--- config.mk ---
export PLATFORM = ihp-sg13g2
export DESIGN_NAME = param_sync_fifo
export DESIGN_NICKNAME = d
export VERILOG_FILES = /design/src/rtl/param_sync_fifo.sv
export SDC_FILE = /design/constraint.sdc
export NUM_CORES = 1
export LEC_CHECK = 0
export ABC_AREA = 1
export BUFFER_PORTS_ARGS = -buffer_cell sg13g2_buf_2
export CAP_MARGIN = 20
export CORE_UTILIZATION = 57
export CTS_BUF_LIST = sg13g2_buf_8
export CTS_CLUSTER_DIAMETER = 40
export DETAILED_ROUTE_END_ITERATION = 6
export PLACE_DENSITY = 0.89
export SYNTH_ARGS = -nofsm -noshare
export SYNTH_HDL_FRONTEND = slang
export SYNTH_SLANG_ARGS = --single-unit
--- constraint.sdc ---
create_clock -name clk -period 1.2 [get_ports clk]
set_input_delay 0.06 -clock clk [delete_from_list [all_inputs] [get_ports clk]]
set_output_delay 0.06 -clock clk [all_outputs]
set_load 0.05 [all_outputs]
--- src/rtl/param_sync_fifo.sv ---
// Parameterised single-clock FIFO with registered read data and registered status flags.
// Define FIFO_STICKY_ERR_EN to make overflow/underflow sticky until err_clr; otherwise they are one-cycle pulses.
module param_sync_fifo #(
  parameter int DATA_WIDTH = 8,
  parameter int DEPTH      = 16,
  parameter int AF_THRESH  = DEPTH - 2,
  parameter int AE_THRESH  = 2
) (
  input  logic                    clk,
  input  logic                    rst_n,
  input  logic                    wr_en,
  input  logic [DATA_WIDTH-1:0]   wr_data,
  input  logic                    rd_en,
  input  logic                    err_clr,
  output logic [DATA_WIDTH-1:0]   rd_data,
  output logic                    full,
  output logic                    empty,
  output logic                    almost_full,
  output logic                    almost_empty,
  output logic                    overflow,
  output logic                    underflow,
  output logic [$clog2(DEPTH):0]  count
);

  localparam int AW = $clog2(DEPTH);
  localparam int CW = AW + 1;
  localparam logic [CW-1:0] DEPTH_C = CW'(DEPTH);
  localparam logic [CW-1:0] AF_C    = CW'(AF_THRESH);
  localparam logic [CW-1:0] AE_C    = CW'(AE_THRESH);

  logic [DATA_WIDTH-1:0] mem [DEPTH];
  logic [AW-1:0]         wr_ptr;
  logic [AW-1:0]         rd_ptr;
  logic                  rd_acc;
  logic                  wr_acc;
  logic                  ovf_evt;
  logic                  udf_evt;
  logic [CW-1:0]         count_nxt;

  // A read frees a slot in the same cycle, so a full FIFO can still take a write alongside it.
  always_comb begin
    rd_acc    = rd_en & ~empty;
    wr_acc    = wr_en & (~full | rd_acc);
    ovf_evt   = wr_en & ~wr_acc;
    udf_evt   = rd_en & ~rd_acc;
    count_nxt = count;
    case ({wr_acc, rd_acc})
      2'b10:   count_nxt = count + CW'(1);
      2'b01:   count_nxt = count - CW'(1);
      default: count_nxt = count;
    endcase
  end

  // Flags are computed from the next count so they line up with count in every cycle.
  always_ff @(posedge clk or negedge rst_n) begin
    if (!rst_n) begin
      wr_ptr       <= '0;
      rd_ptr       <= '0;
      count        <= '0;
      rd_data      <= '0;
      full         <= 1'b0;
      empty        <= 1'b1;
      almost_full  <= 1'b0;
      almost_empty <= 1'b1;
    end else begin
      if (wr_acc) wr_ptr <= wr_ptr + AW'(1);
      if (rd_acc) begin
        rd_ptr  <= rd_ptr + AW'(1);
        rd_data <= mem[rd_ptr];
      end
      count        <= count_nxt;
      full         <= (count_nxt == DEPTH_C);
      empty        <= (count_nxt == '0);
      almost_full  <= (count_nxt >= AF_C);
      almost_empty <= (count_nxt <= AE_C);
    end
  end

  // When full with a simultaneous read, rd_ptr == wr_ptr and the old word is read before being overwritten.
  always_ff @(posedge clk) begin
    if (wr_acc) mem[wr_ptr] <= wr_data;
  end

`ifdef FIFO_STICKY_ERR_EN
  always_ff @(posedge clk or negedge rst_n) begin
    if (!rst_n) begin
      overflow  <= 1'b0;
      underflow <= 1'b0;
    end else begin
      if (ovf_evt)      overflow <= 1'b1;
      else if (err_clr) overflow <= 1'b0;
      if (udf_evt)      underflow <= 1'b1;
      else if (err_clr) underflow <= 1'b0;
    end
  end
`else
  logic unused_err_clr;
  assign unused_err_clr = err_clr;

  always_ff @(posedge clk or negedge rst_n) begin
    if (!rst_n) begin
      overflow  <= 1'b0;
      underflow <= 1'b0;
    end else begin
      overflow  <= ovf_evt;
      underflow <= udf_evt;
    end
  end
`endif

endmodule

--- ihp-sg13g2_excerpts/config.mk ---
# Some lines of ihp-sg13g2/config.mk
# The design's config.mk overrides what is set with ?=.
export DONT_USE_CELLS += \
sg13g2_lgcp_1 \
sg13g2_sighold \
sg13g2_slgcp_1 \
sg13g2_dfrbp_2
export IO_PLACER_V ?= Metal2
export IO_PLACER_H ?= Metal3
export CORE_MARGIN ?= 17.5
export PLACE_DENSITY ?= 0.65
export MIN_ROUTING_LAYER    ?= Metal2
export MAX_ROUTING_LAYER    ?= Metal5
--- ihp-sg13g2_excerpts/tech.lef ---
# Some lines of ihp-sg13g2/lef/sg13g2_tech.lef
LAYER Metal2
  TYPE ROUTING ;
  DIRECTION VERTICAL ;
  PITCH 0.48 ;
  WIDTH 0.20 ;
END Metal2
LAYER Metal3
  TYPE ROUTING ;
  DIRECTION HORIZONTAL ;
  PITCH 0.42 ;
  WIDTH 0.20 ;
END Metal3
LAYER Metal4
  TYPE ROUTING ;
  DIRECTION VERTICAL ;
  PITCH 0.48 ;
  WIDTH 0.20 ;
END Metal4
LAYER Metal5
  TYPE ROUTING ;
  DIRECTION HORIZONTAL ;
  PITCH 0.42 ;
  WIDTH 0.20 ;
END Metal5
# Some lines of ihp-sg13g2/lef/sg13g2_stdcell.lef
SITE CoreSite
  CLASS CORE ;
  SIZE 0.48 BY 3.78 ;
END CoreSite
--- ihp-sg13g2_excerpts/setRC.tcl ---
# Some lines of ihp-sg13g2/setRC.tcl
# kohm/um and pF/um, for estimates until the routed wires are extracted.
set_layer_rc -layer Metal2 -resistance 2.53519E-03 -capacitance 1.69121E-04
set_layer_rc -layer Metal3 -resistance 1.54329E-03 -capacitance 1.82832E-04
set_layer_rc -layer Metal4 -resistance 6.31424E-04 -capacitance 1.66454E-04
set_layer_rc -layer Metal5 -resistance 6.84051E-04 -capacitance 8.57431E-05
set_wire_rc -signal -resistance 2.07259E-03 -capacitance 1.73072E-04
set_wire_rc -clock -resistance 2.48603E-03 -capacitance 1.44812E-04
--- ihp-sg13g2_excerpts/cells.lib ---
/* Excerpt of the cell library that the flow read, with its values unchanged. It holds, for a
   selection of cell families, the type with the most total area after synthesis of the first run.
   Some cells of the worst setup path after synthesis of the first run are included. Some of that
   path's arcs have their delay table, with only the index points near the path's slews and loads.
   Other cells, attributes and tables are omitted. */
/* ihp-sg13g2/lib/sg13g2_stdcell_typ_1p20V_25C.lib */
library (sg13g2_stdcell_typ_1p20V_25C) {
  delay_model : table_lookup;
  capacitive_load_unit (1,pf);
  leakage_power_unit : "1pW";
  time_unit : "1ns";
  voltage_unit : "1V";
  nom_temperature : 25;
  nom_voltage : 1.2;
  operating_conditions (sg13g2_stdcell_typ_1p20V_25C) {
    process : 1;
    temperature : 25;
    voltage : 1.2;
  }
  lu_table_template (TIMING_DELAY_7x7ds1) {
    variable_1 : input_net_transition;
    variable_2 : total_output_net_capacitance;
  }
  cell (sg13g2_a21oi_2) {
    area : 14.5152;
    pin (Y) {
      direction : "output";
      function : "!((A1*A2)+B1)";
      timing () {
        related_pin : "A2";
        timing_sense : negative_unate;
        timing_type : combinational;
        cell_rise (TIMING_DELAY_7x7ds1) {
          index_1 ("0.174, 0.3294, 0.6408");
          index_2 ("0.001, 0.0468, 0.078");
          values ( \
            "0.0945351, 0.246691, 0.338073", \
            "0.115043, 0.29586, 0.39299", \
            "0.139365, 0.374467, 0.487033" \
          );
        }
      }
    }
    pin (A1) {
      direction : "input";
      capacitance : 0.00581304;
    }
    pin (A2) {
      direction : "input";
      capacitance : 0.00608028;
    }
    pin (B1) {
      direction : "input";
      capacitance : 0.00564011;
    }
  }
  cell (sg13g2_buf_2) {
    area : 9.072;
    pin (X) {
      direction : "output";
      function : "A";
      timing () {
        related_pin : "A";
        timing_sense : positive_unate;
        timing_type : combinational;
        cell_fall (TIMING_DELAY_7x7ds1) {
          index_1 ("0.0186, 0.0966");
          index_2 ("0.001, 0.0468");
          values ( \
            "0.0610477, 0.122568", \
            "0.0973287, 0.160149" \
          );
        }
      }
    }
    pin (A) {
      direction : "input";
      capacitance : 0.00261926;
    }
  }
  cell (sg13g2_dfrbpq_1) {
    area : 48.9888;
    cell_leakage_power : 510.516;
    pin (Q) {
      direction : "output";
      function : "IQ";
      timing () {
        related_pin : "CLK";
        timing_sense : non_unate;
        timing_type : rising_edge;
        cell_fall (TIMING_DELAY_7x7ds1) {
          index_1 ("0.0186, 0.0966");
          index_2 ("0.039, 0.0648");
          values ( \
            "0.243731, 0.300859", \
            "0.281603, 0.338701" \
          );
        }
      }
    }
    pin (CLK) {
      direction : "input";
      capacitance : 0.00276968;
    }
    pin (D) {
      direction : "input";
      capacitance : 0.00141962;
    }
    pin (RESET_B) {
      direction : "input";
      capacitance : 0.00508666;
    }
    ff (IQ,IQN) {
      clear : "RESET_B'";
      clocked_on : "CLK";
      next_state : "D";
    }
  }
  cell (sg13g2_nand2_1) {
    area : 7.2576;
    cell_leakage_power : 81.2456;
    pin (Y) {
      direction : "output";
      function : "!(A*B)";
    }
    pin (A) {
      direction : "input";
      capacitance : 0.00288593;
    }
    pin (B) {
      direction : "input";
      capacitance : 0.00297812;
    }
  }
  cell (sg13g2_nand3_1) {
    area : 9.072;
    pin (Y) {
      direction : "output";
      function : "!(A*B*C)";
      timing () {
        related_pin : "A";
        timing_sense : negative_unate;
        timing_type : combinational;
        cell_fall (TIMING_DELAY_7x7ds1) {
          index_1 ("0.0186, 0.0966, 0.174");
          index_2 ("0.001, 0.0234, 0.039");
          values ( \
            "0.0439296, 0.180243, 0.273306", \
            "0.0694206, 0.217081, 0.310674", \
            "0.0856332, 0.252329, 0.347774" \
          );
        }
      }
    }
    pin (A) {
      direction : "input";
      capacitance : 0.00287977;
    }
    pin (B) {
      direction : "input";
      capacitance : 0.00300949;
    }
    pin (C) {
      direction : "input";
      capacitance : 0.00297917;
    }
  }
  cell (sg13g2_o21ai_1) {
    area : 9.072;
    cell_leakage_power : 126.64;
    pin (Y) {
      direction : "output";
      function : "!((A1+A2)*B1)";
      timing () {
        related_pin : "A2";
        timing_sense : negative_unate;
        timing_type : combinational;
        cell_rise (TIMING_DELAY_7x7ds1) {
          index_1 ("0.0186, 0.0966, 0.174");
          index_2 ("0.001, 0.0234");
          values ( \
            "0.0584838, 0.216364", \
            "0.0878974, 0.251992", \
            "0.108542, 0.286795" \
          );
        }
      }
    }
    pin (A1) {
      direction : "input";
      capacitance : 0.00337155;
    }
    pin (A2) {
      direction : "input";
      capacitance : 0.0033406;
    }
    pin (B1) {
      direction : "input";
      capacitance : 0.00320963;
    }
  }
}
* Use of the excerpt's cells after synthesis of the first run
** Instances and area
- dfrbpq_1 :: count 155, total area 7593.3 sq um
- o21ai_1 :: count 166, total area 1506.0 sq um
- nand2_1 :: count 169, total area 1226.5 sq um
- nand3_1 :: count 47, total area 426.4 sq um
- buf_2 :: count 14, total area 127.0 sq um
- a21oi_2 :: count 3, total area 43.5 sq um
- types not in the excerpt (18) :: count 233, total area 2135.2 sq um
- all cells :: count 787, total area 13057.9 sq um

* Slew, load and delay along the worst setup path after synthesis of the first run
No wires, ideal clock.
** Launch
- Kind :: reg-to-reg
- Clock arrival at the launching flip-flop :: 0.0000 ns
** Arc by arc
- dfrbpq_1 :: arc CLK->Q, edges rise->fall, slew at the input 0.0000 ns, load 0.0585 pF, arc delay 0.2778 ns
- a21oi_2 :: arc A2->Y, edges fall->rise, slew at the input 0.1831 ns, load 0.0267 pF, arc delay 0.1819 ns
- buf_4 :: arc A->X, edges rise->rise, slew at the input 0.1467 ns, load 0.0315 pF, arc delay 0.1575 ns
- nand3_1 :: arc A->Y, edges rise->fall, slew at the input 0.0529 ns, load 0.0026 pF, arc delay 0.0651 ns
- buf_2 :: arc A->X, edges fall->fall, slew at the input 0.0542 ns, load 0.0196 pF, arc delay 0.1029 ns
- buf_2 :: arc A->X, edges fall->fall, slew at the input 0.0436 ns, load 0.0309 pF, arc delay 0.1131 ns
- o21ai_1 :: arc A2->Y, edges fall->rise, slew at the input 0.0594 ns, load 0.0014 pF, arc delay 0.0768 ns
** At the end point
- Data arrival time :: 0.9751 ns
- Data required time :: 1.0717 ns
- Setup slack :: 0.0966 ns

==> results of run 1 <==
critical path: stages, from the launching register on:
cell and delay (ns):
dfrbpq_2 0.25, buf_2 0.12, buf_8 0.09, buf_1 0.10
nand2b_1 0.09, nand3_1 0.06, nand3_1 0.10, nand3_1 0.11
nand3_1 0.14, nor2b_2 0.12
state kept, by name (all words and copies together), names as in the netlist:
| register | count |
|---|---|
| mem | 128 |
| empty | 1 |
| wr_ptr | 4 |
| rd_data | 8 |
| almost_empty | 1 |
| underflow | 1 |
| full | 1 |
| rd_ptr | 4 |
| almost_full | 1 |
| count | 5 |
| overflow | 1 |
power breakdown:
group | internal [uW] | switching (uW) | total, uW
sequential | 10100 | 1020 | 11100
combinational | 2780 | 4230 | 7010
clock | 3000 | 1670 | 4670
total | 15900 | 6910 | 22800
repair_timing:
| action | CTS | global route |
|---|---|---|
| endpoints found under the hold margin | 7 | 0 |
| setup buffers | 16 | 12 |
| hold buffers | 6 | 0 |
| resized for setup | 25 | 86 |
| pin swaps | 9 | 33 |
| setup endpoints to repair | 26 | 114 |
area by class of cell:
| class | count | area [um^2] |
|---|---|---|
| Tie cell | 128 | 929.0 |
| Timing Repair Buffer | 177 | 2058 |
| Fill cell | 803 | 5403 |
| Sequential cell | 155 | 7599 |
| Clock buffer | 49 | 1156 |
| Inverter | 35 | 208.7 |
| Clock inverter | 5 | 27.22 |
| Multi-Input combinational cell | 536 | 4839 |
path summary, 6_finish.rpt:
| kind | startpoint | end | depth (start not counted) |
|---|---|---|---|
| setup / recovery | rd_ptr[0] | rd_data[2] | 9 |
| hold / removal | wr_data[4] | mem[6][4] | 3 |
| setup reg to reg | rd_ptr[0] | rd_data[2] | 9 |
| hold reg to reg | mem[1][4] | mem[1][4] | 2 |
| max in group asynchronous | rst_n | wr_ptr[2] | 3 |
| min in group asynchronous | rst_n | underflow | 2 |
routing by layer:
metal | routed length, um | vias up
Metal1 | - | 3233
Metal2 | 15510 | 3229
Metal3 | 12140 | 635
Metal4 | 4842 | 18
Metal5 | 130 | -
cell usage after synthesis, drive strengths merged, types with 4 or more instances:
| master | instances |
|---|---|
| xnor2 | 11 |
| inv | 35 |
| nor2b | 8 |
| a22oi | 10 |
| nand2 | 179 |
| nand3 | 47 |
| dfrbpq | 155 |
| a221oi | 17 |
| nand2b | 24 |
| buf | 60 |
| nor2 | 40 |
| nor3 | 4 |
| a21oi | 24 |
| o21ai | 166 |
through the flow:
stage,util (%),cell area (um^2),setup slack [ns],std cells,TNS [ns]
after floorplan,-,13980,0.09655,914,0
after global placement,66.66,14810,-0.02876,1003,-0.1038
after detailed placement,66.69,14820,-0.1693,1004,-1.204
after CTS,73.47,16320,-0.03662,1076,-0.08049
after global routing,75.68,16820,-0.1829,1085,-3.571
final,75.68,16820,-0.1250,1085,-0.6610
kinds of logic (layout without fill, tap and decap cells):
group | Yosys count | in the layout | share of synthesized area [%]
DFF | 155 | 155 | 58.15
other | 1 | 128 | 0.05558
and+or+nand+nor | 306 | 306 | 18.62
xor gates and xnor gates | 11 | 11 | 1.223
buffers and inverters | 95 | 266 | 5.711
AOI/OAI and AO/OA | 219 | 219 | 16.24
==> flow_metrics.env, run 1 <==
export IMPL_nWellTaps=0
export IMPL_ys_seq_area_share_pct=58.15
export IMPL_pin_count=32
export IMPL_ant_nets=0
export IMPL_hold_class="input pin to flop"
export IMPL_ctsHtreeMaxLevel=5
export IMPL_syn_to_final_growth_pct=28.78
export IMPL_die_w_um=186.4
export IMPL_grt_use_metal4_pct=1.493
export IMPL_grt_pass1_vias=6559
export IMPL_violations="fanout limit, setup timing"
export IMPL_start_util_pct=58.77
export IMPL_ys_ff_latch=155
export IMPL_synth_ff_type="dfrbpq_1"
export IMPL_port_buffer_count=30
export IMPL_synth_cell_types=24
export IMPL_leakage_uw=0.4922
export IMPL_mostFrequentLayoutCell="o21ai_1"
export IMPL_worst_slew_pin_slew_ns=0.3377
export IMPL_crit_path_end_kind="flop"
export IMPL_slew_viol_final=0
export IMPL_antenna_found_initial=0
export IMPL_max_slew_margin_pct=86.53
export IMPL_die_h_um=186.4
export IMPL_setup_violations=24
export IMPL_final_nets=1095
export IMPL_clk_path_buf_depth=3
export IMPL_crit_path_start_kind="flop"
export IMPL_cts_tree="built"
export IMPL_postSynthCellCount=787
export IMPL_place_congestion=0.5017
export IMPL_layout_setup_ws_ns=-0.1250
export IMPL_drtPass1Iterations=5
export IMPL_fmax_mhz=754.7
export IMPL_metal2_usage_pct=29.56
export IMPL_drive_above_1_share_pct=18.71
export IMPL_grt_overflow_total=0
export IMPL_insertedDiodeCount=0
export IMPL_dieArea_mm2=0.03473
export IMPL_cts_root_buf="buf_8"
export IMPL_post_route_drc_count=0
export IMPL_use_metal3_pct=16.87
export IMPL_powerDensity_mw_per_mm2=1357
export IMPL_syn_area_per_cell_um2=16.59
export IMPL_clkSlewWorstSetupHoldPaths_ns=0.03
export IMPL_yosys_area_top_type="dfrbpq_1"
export IMPL_grtUsageTotal_pct=11.61
export IMPL_hold_viol_final=0
export IMPL_grt_pass1_wl_um=45670
export IMPL_vdd_drop_max_mv=27.81
export IMPL_timing_final_crit_share_pct=110.4
export IMPL_worstSetupPathType="flop to flop"
export IMPL_grt_busiest_layer="Metal2"
export IMPL_clock_sinks=155
export IMPL_whs_ns=0.04130
export IMPL_syn_area_mm2=0.01306
export IMPL_maxCapViolations=0
export IMPL_status="complete, but fails checks"
export IMPL_drv_fanout=1
export IMPL_rsz0062_at_grt="yes"
export IMPL_core_area_mm2=0.02222
export IMPL_avgViaCountPerCell=6.558
export IMPL_detail_route_wl_per_cell_um=30.07
export IMPL_fin_crit_ns=1.325
export IMPL_insertion_delay_ns=0.31
export IMPL_drt_total_wl_um=32630
export IMPL_cts_buffers=49
export IMPL_layout_common_cells="o21ai_1, nand2_1, dfrbpq_1"
export IMPL_yosysTopAreaCellShare_pct=58.15
export IMPL_synthTopCellsByArea="dfrbpq_1, o21ai_1, nand2_1"
export IMPL_fin_skew_ns=0.01296
export IMPL_hpwl_um=20060
export IMPL_num_rows=39
export IMPL_first_iter_violations=790
export IMPL_critPathMaxFanout=8
export IMPL_cp_required_ns=1.38
export IMPL_grt_max_degree=17
export IMPL_report_power_total_uw=22820
export IMPL_r2r_setup_slack_ns=-0.13
export IMPL_num_vias=7115
export IMPL_yosysWarningCount=1
export IMPL_cp_arrival_ns=1.51
Power figures use the tool's default switching activity.
==> inputs of run 2 (changes only) <==
- BUFFER_PORTS_ARGS: -buffer_cell sg13g2_buf_2 -> -buffer_cell sg13g2_buf_1
==> run 2 against run 1 <==
  * The run still ends with fanout limit, setup timing unresolved
  * Worst setup slack barely moved
  * Sequential power barely moved
  * Non-clock buffer count rose by 6
  * Sequential share of layout area rose by 0.20 points
  * Critical path depth fell by 1
  * Worst hold slack improved by 0.0087 ns
  * Count of clock-buffer cells in the layout did not move
  * Register-to-register slack barely moved
  * Die area did not move
  * Global-route usage fell by 0.49 points
  * Design area fell by 0.44%
  * Critical path type unchanged
  * Critical endpoint is now mem[2][2]
  * Largest cell class unchanged
  * Largest power group unchanged
  * Highest routed layer unchanged
==> flow_metrics.env, run 2 (same netlist as run 1, synthesis figures left out) <==
export IMPL_status="complete, but fails checks"
export IMPL_violations="fanout limit, setup timing"
export IMPL_cp_required_ns=1.35
export IMPL_rr_worst_depth=8
export IMPL_cpPeakStageDelay_ns=0.20
export IMPL_drv_fanout=1
export IMPL_vdd_drop_max_mv=47.04
export IMPL_metal2Wirelength_um=16050
export IMPL_leakage_uw=0.4967
export IMPL_dieArea_mm2=0.03473
export IMPL_grt_pass1_wl_um=43990
export IMPL_route_metal4_wl_um=5219
export IMPL_worst_slew_pin_slew_ns=0.3225
export IMPL_maxCapViolations=0
export IMPL_crit_chain="nand2_2, a21oi_2, buf_2, buf_8, nand3_1, buf_2, buf_8, o21ai_1"
export IMPL_critPathMaxFanout=7
export IMPL_max_slew_margin_pct=87.14
export IMPL_worstSetupPathType="flop to flop"
export IMPL_slew_viol_final=0
export IMPL_layout_setup_ws_ns=-0.1250
export IMPL_avgViaCountPerCell=6.761
export IMPL_final_nets=1101
export IMPL_clock_sinks=155
export IMPL_min_from="wr_data[5]"
export IMPL_pin_count=32
export IMPL_antenna_found_initial=0
export IMPL_timing_rr_start="empty"
export IMPL_crit_path_end_kind="flop"
export IMPL_insertedDiodeCount=0
export IMPL_die_w_um=186.4
export IMPL_powerDensity_mw_per_mm2=1368
export IMPL_detail_route_wl_per_cell_um=31.61
export IMPL_hpwl_um=20050
export IMPL_fin_crit_ns=1.325
export IMPL_path_delay_family="buffers and inverters"
export IMPL_die_h_um=186.4
export IMPL_cp_arrival_ns=1.48
export IMPL_post_route_util_pct=75.35
export IMPL_largest_reg_flops=128
export IMPL_num_rows=39
export IMPL_mostFrequentLayoutCell="o21ai_1"
export IMPL_hold_class="input pin to flop"
export IMPL_drtPass1Iterations=7
export IMPL_drive_above_1_share_pct=16.41
export IMPL_port_buffer_count=30
export IMPL_wl_metal3_um=13020
export IMPL_ctsHtreeMaxLevel=5
export IMPL_rsz0062_at_grt="yes"
export IMPL_nWellTaps=0
export IMPL_place_congestion=0.4942
export IMPL_ant_nets=0
export IMPL_start_util_pct=58.77
export IMPL_r2r_setup_slack_ns=-0.13
export IMPL_cpMaxStageDelayCell="dfrbpq_2"
export IMPL_grt_overflow_total=0
export IMPL_fillers=788
export IMPL_num_vias=7376
export IMPL_clkSlewWorstSetupHoldPaths_ns=0.03
export IMPL_grt_pass1_vias=6335
export IMPL_clk_path_buf_depth=3
export IMPL_grtUsageTotal_pct=11.12
export IMPL_cts_root_buf="buf_8"
export IMPL_fmax_mhz=754.7
export IMPL_post_route_drc_count=0
export IMPL_syn_to_final_growth_pct=28.21
export IMPL_crit_path_start_kind="flop"
export IMPL_max_flop_register="mem"
export IMPL_r2r_end="mem[2][2]"
export IMPL_cp_startpoint="empty"
export IMPL_core_area_mm2=0.02222
export IMPL_reg_largest_list="mem: 128 flops, rd_data: 8 flops, count: 5 flops"
export IMPL_hold_viol_final=0
export IMPL_critPathCapture="mem[2][2]"
export IMPL_setup_violations=72
export IMPL_report_power_total_uw=22900
export IMPL_crit_buf_inv=4
export IMPL_cts_tree="built"
export IMPL_drt_total_wl_um=34490
export IMPL_first_iter_violations=736
export IMPL_insertion_delay_ns=0.31
export IMPL_layout_common_cells="o21ai_1, nand2_1, dfrbpq_1"
export IMPL_grt_max_degree=17
export IMPL_crit_cells=8
export IMPL_timing_final_crit_share_pct=110.4
export IMPL_cts_buffers=49
export IMPL_fin_skew_ns=0.01167
[run 2: cell count changes in the layout (fill, tap and decap cells not counted), sizes merged]
cell	before	now
buf	220	226
[run 2: cell type report]
| cell class | count | area, um^2 | share of cell area (%) |
|---|---|---|---|
| Multi-Input combinational cell | 536 | 4823 | 28.81 |
| Timing Repair Buffer | 183 | 2009 | 12.00 |
| Sequential cell | 155 | 7599 | 45.39 |
| Tie cell | 128 | 929.0 | 5.549 |
| Inverter | 35 | 199.6 | 1.192 |
| Clock buffer | 49 | 1156 | 6.904 |
| Clock inverter | 5 | 27.22 | 0.1626 |
[run 2: timing repair]
item / in CTS / in global routing
hold endpoints to repair: 6 / 0
setup buffers: 5 / 22
hold buffers: 6 / 0
resized for setup: 17 / 93
pin swaps: 7 / 25
endpoints found under the setup margin: 12 / 100
[run 2: worst min path at each step]
| stage | end | slack [ns] | cells after the start |
|---|---|---|---|
| after floorplan | underflow | 0.15 | 1 |
| after global placement | overflow | 0.24 | 2 |
| after detailed placement | underflow | 0.24 | 2 |
| after CTS | mem[4][5] | 0.05 | 3 |
| after global routing | mem[1][6] | 0.06 | 3 |
| final | mem[4][5] | 0.05 | 3 |
[run 2: per-stage QoR]
stage / worst slack [ns] / area (um^2) / cells / hold slack [ns] / TNS [ns]
final: -0.1250 / 16740 / 1091 / 0.05003 / -2.474
after floorplan: 0.09655 / 13980 / 914 / 0.1501 / 0
after global routing: -0.1581 / 16740 / 1091 / 0.06102 / -7.016
after detailed placement: -0.08591 / 14730 / 1006 / 0.2448 / -0.2690
after global placement: -0.01125 / 14730 / 1006 / 0.2408 / -0.01768
after CTS: -0.03640 / 16120 / 1071 / 0.04574 / -0.03689
[run 2: worst register-to-register path: cells and delay by family, from the launching register on]
| kind | cells | stage delay, ns |
|---|---|---|
| buffers and inverters | 4 | 0.47 |
| AOI/OAI and AO/OA | 2 | 0.33 |
| DFF | 1 | 0.20 |
| and+or+nand+nor | 2 | 0.18 |
[run 2: power by group]
group | total (uW) | internal [uW] | switching, uW
clock network | 4700 | 3000 | 1700
logic | 7000 | 2680 | 4320
registers | 11200 | 10100 | 1070
[run 2: per-layer routing]
layer   vias up  GRT usage [%]  part of all wire, %
Metal5        -              0                 0.59
Metal4       24          1.133                   15
Metal3      712          16.54                   38
Metal2     3386          28.12                   47
Metal1     3254              -                    -
==> inputs of run 3 (changes only) <==
- ABC_AREA: 1 -> not set
- HOLD_SLACK_MARGIN: not set -> 0.05
==> run 3 against run 2 <==
  * The flow still finishes with violations (fanout limit, setup timing)
  * Non-clock buffer count shrank 44
  * Synthesized cell count shrank 25%
  * Utilization shrank 4.6 points
  * Sequential power is essentially flat
  * Sequential share of layout area grew 0.67 points
  * Combinational power shrank 5.3%
  * Fmax grew 5.3%
  * Die area grew 3.2%
  * Worst hold slack gained 0.029 ns
  * Via count shrank 30%
==> flow_metrics.env, run 3 <==
export IMPL_yosysTopAreaCellShare_pct=55.91
export IMPL_status="complete, but fails checks"
export IMPL_largest_reg_flops=128
export IMPL_grtUsageTotal_pct=9.224
export IMPL_yosys_top_cells_count="dfrbpq_1, mux2_1, nand2b_1"
export IMPL_clk_path_buf_depth=3
export IMPL_syn_area_per_cell_um2=23.14
export IMPL_rr_worst_depth=8
export IMPL_maxCapViolations=0
export IMPL_grt_pass1_vias=5316
export IMPL_setup_violations=41
export IMPL_place_congestion=0.4930
export IMPL_fin_crit_ns=1.258
export IMPL_ys_ff_latch=155
export IMPL_crit_path_end_kind="flop"
export IMPL_timing_final_crit_share_pct=104.8
export IMPL_die_h_um=189.4
export IMPL_nWellTaps=0
export IMPL_num_rows=40
export IMPL_fin_skew_ns=0.01019
export IMPL_synth_ff_type="dfrbpq_1"
export IMPL_max_slew_margin_pct=88.33
export IMPL_leakage_uw=0.5782
export IMPL_mostFrequentLayoutCell="dfrbpq_1"
export IMPL_insertion_delay_ns=0.31
export IMPL_pin_count=32
export IMPL_avgViaCountPerCell=6.092
export IMPL_cp_common_cell="buf_2"
export IMPL_crit_cells=8
export IMPL_grt_pass1_wl_um=37940
export IMPL_ant_nets=0
export IMPL_cp_required_ns=1.37
export IMPL_first_iter_violations=281
export IMPL_max_flop_register="mem"
export IMPL_start_util_pct=58.29
export IMPL_cpPeakStageDelay_ns=0.18
export IMPL_drt_total_wl_um=25190
export IMPL_num_vias=5178
export IMPL_worstSetupPathType="flop to flop"
export IMPL_crit_buf_inv=3
export IMPL_crit_path_start_kind="flop"
export IMPL_synth_cell_types=37
export IMPL_crit_chain="buf_2, nand2_2, a21oi_2, nand3_1, buf_1, or2_1, buf_2, mux2_1"
export IMPL_postSynthCellCount=587
export IMPL_critPathMaxFanout=4
export IMPL_reg_largest_list="mem: 128 flops, rd_data: 8 flops, count: 5 flops"
export IMPL_hold_viol_final=0
export IMPL_dp_slack_ns=-0.2565
export IMPL_path_delay_family="simple AND/OR/NAND/NOR gates"
export IMPL_syn_to_final_growth_pct=21.44
export IMPL_drv_fanout=1
export IMPL_drive_above_1_share_pct=15.76
export IMPL_cts_buffers=49
export IMPL_cts_tree="built"
export IMPL_core_area_mm2=0.02330
export IMPL_post_route_drc_count=0
export IMPL_final_area_mm2=0.01649
export IMPL_final_nets=860
export IMPL_rsz0062_at_grt="yes"
export IMPL_yosysWarningCount=1
export IMPL_hpwl_um=17060
export IMPL_grt_overflow_total=0
export IMPL_detail_route_wl_per_cell_um=29.64
export IMPL_clkSlewWorstSetupHoldPaths_ns=0.03
export IMPL_place_area_mm2=0.01484
export IMPL_cts_root_buf="buf_8"
export IMPL_grt_max_degree=17
export IMPL_ctsHtreeMaxLevel=5
export IMPL_vdd_drop_max_mv=14.64
export IMPL_syn_area_mm2=0.01358
export IMPL_clock_sinks=155
export IMPL_worst_slew_pin_slew_ns=0.2926
export IMPL_synthTopCellsByArea="dfrbpq_1, mux2_1, mux4_1"
export IMPL_slew_viol_final=0
export IMPL_layout_setup_ws_ns=-0.05800
export IMPL_cpMaxStageDelayCell="dfrbpq_1"
export IMPL_layout_common_cells="dfrbpq_1, mux2_1, tiehi"
export IMPL_port_buffer_count=30
export IMPL_hold_class="input pin to asynchronous set/reset pin"
export IMPL_die_w_um=189.4
export IMPL_violations="fanout limit, setup timing"
export IMPL_dieArea_mm2=0.03586
export IMPL_yosys_area_top_type="dfrbpq_1"
export IMPL_place_inst=774
export IMPL_final_cells=850
export IMPL_drtPass1Iterations=4
export IMPL_fmax_mhz=794.9
export IMPL_ys_seq_area_share_pct=55.91
export IMPL_insertedDiodeCount=0
export IMPL_yosysMostFrequentCell="dfrbpq_1"
export IMPL_cp_arrival_ns=1.43
export IMPL_powerDensity_mw_per_mm2=1369
export IMPL_antenna_found_initial=0
## run 3: power by group
group,switching (uW),internal [uW],total (uW)
Combinational,3000,3630,6630
Sequential,1020,10400,11400
Clock,1580,3000,4580
Total,5600,17000,22600
## run 3: final timing paths
| path | start | end | slack (ns) |
|---|---|---|---|
| setup / recovery | empty | mem[15][6] | -0.06 |
| hold / removal | rst_n | rd_data[3] | 0.08 |
| setup reg to reg | empty | mem[15][6] | -0.06 |
| hold reg to reg | mem[2][1] | mem[2][1] | 0.31 |
| max in group asynchronous | rst_n | rd_data[4] | 0.79 |
| min in group clk | wr_data[4] | mem[4][4] | 0.14 |
## run 3: stage by stage
| step | utilization [%] | hold WS, ns | power (uW) | TNS, ns |
|---|---|---|---|---|
| 3_5_place_dp | 63.70 | 0.2960 | 17490 | -1.734 |
| 4_1_cts | 69.63 | 0.07585 | 22220 | 0 |
| 5_1_grt | 70.79 | 0.08414 | 23490 | -5.529 |
| 3_3_place_gp | 63.67 | 0.2917 | 17110 | 0 |
| 2_1_floorplan | - | 0.1501 | 15880 | 0 |
| 6_report | 70.79 | 0.07951 | 22580 | -0.8363 |
## run 3: timing repair
action | in CTS | in global routing
setup buffers | 3 | 11
hold buffers | 8 | 0
pin swaps | 4 | 8
endpoints found under the setup margin | 53 | 119
hold endpoints to repair | 18 | 0
resized for setup | 11 | 40
## run 3: cell type report
class	instances	area (um^2)
Timing Repair Buffer	139	1562
Clock inverter	5	27.22
Multi-Input combinational cell	365	5173
Fill cell	884	6804
Sequential cell	155	7597
Inverter	9	48.99
Tie cell	128	929.0
Clock buffer	49	1156
## run 3: worst reg2reg max path: stages, from the launching register on
cell	delay (ns)
dfrbpq_1	0.18
buf_2	0.09
nand2_2	0.06
a21oi_2	0.12
nand3_1	0.17
buf_1	0.11
or2_1	0.13
buf_2	0.11
mux2_1	0.17
## run 3: cells by family (layout without fill, tap and decap cells)
logic type,count (synthesis),after routing,share of synthesized area [%]
buffers and inverters,66,202,6.266
AO/OA/AOI/OAI,68,68,4.740
multiplexers,153,153,22.75
XOR/XNOR,12,12,1.283
AND/OR/NAND/NOR,132,132,8.992
flip-flops,155,155,55.91
other,1,128,0.05344
## run 3: per-layer routing
metal | vias to the layer above | GRT usage, % | wire length [um]
Metal2 | 2402 | 23.91 | 13800
Metal3 | 170 | 13.52 | 9963
Metal4 | 2 | 0.7080 | 1371
Metal5 | - | 0 | 55
Metal1 | 2604 | - | -
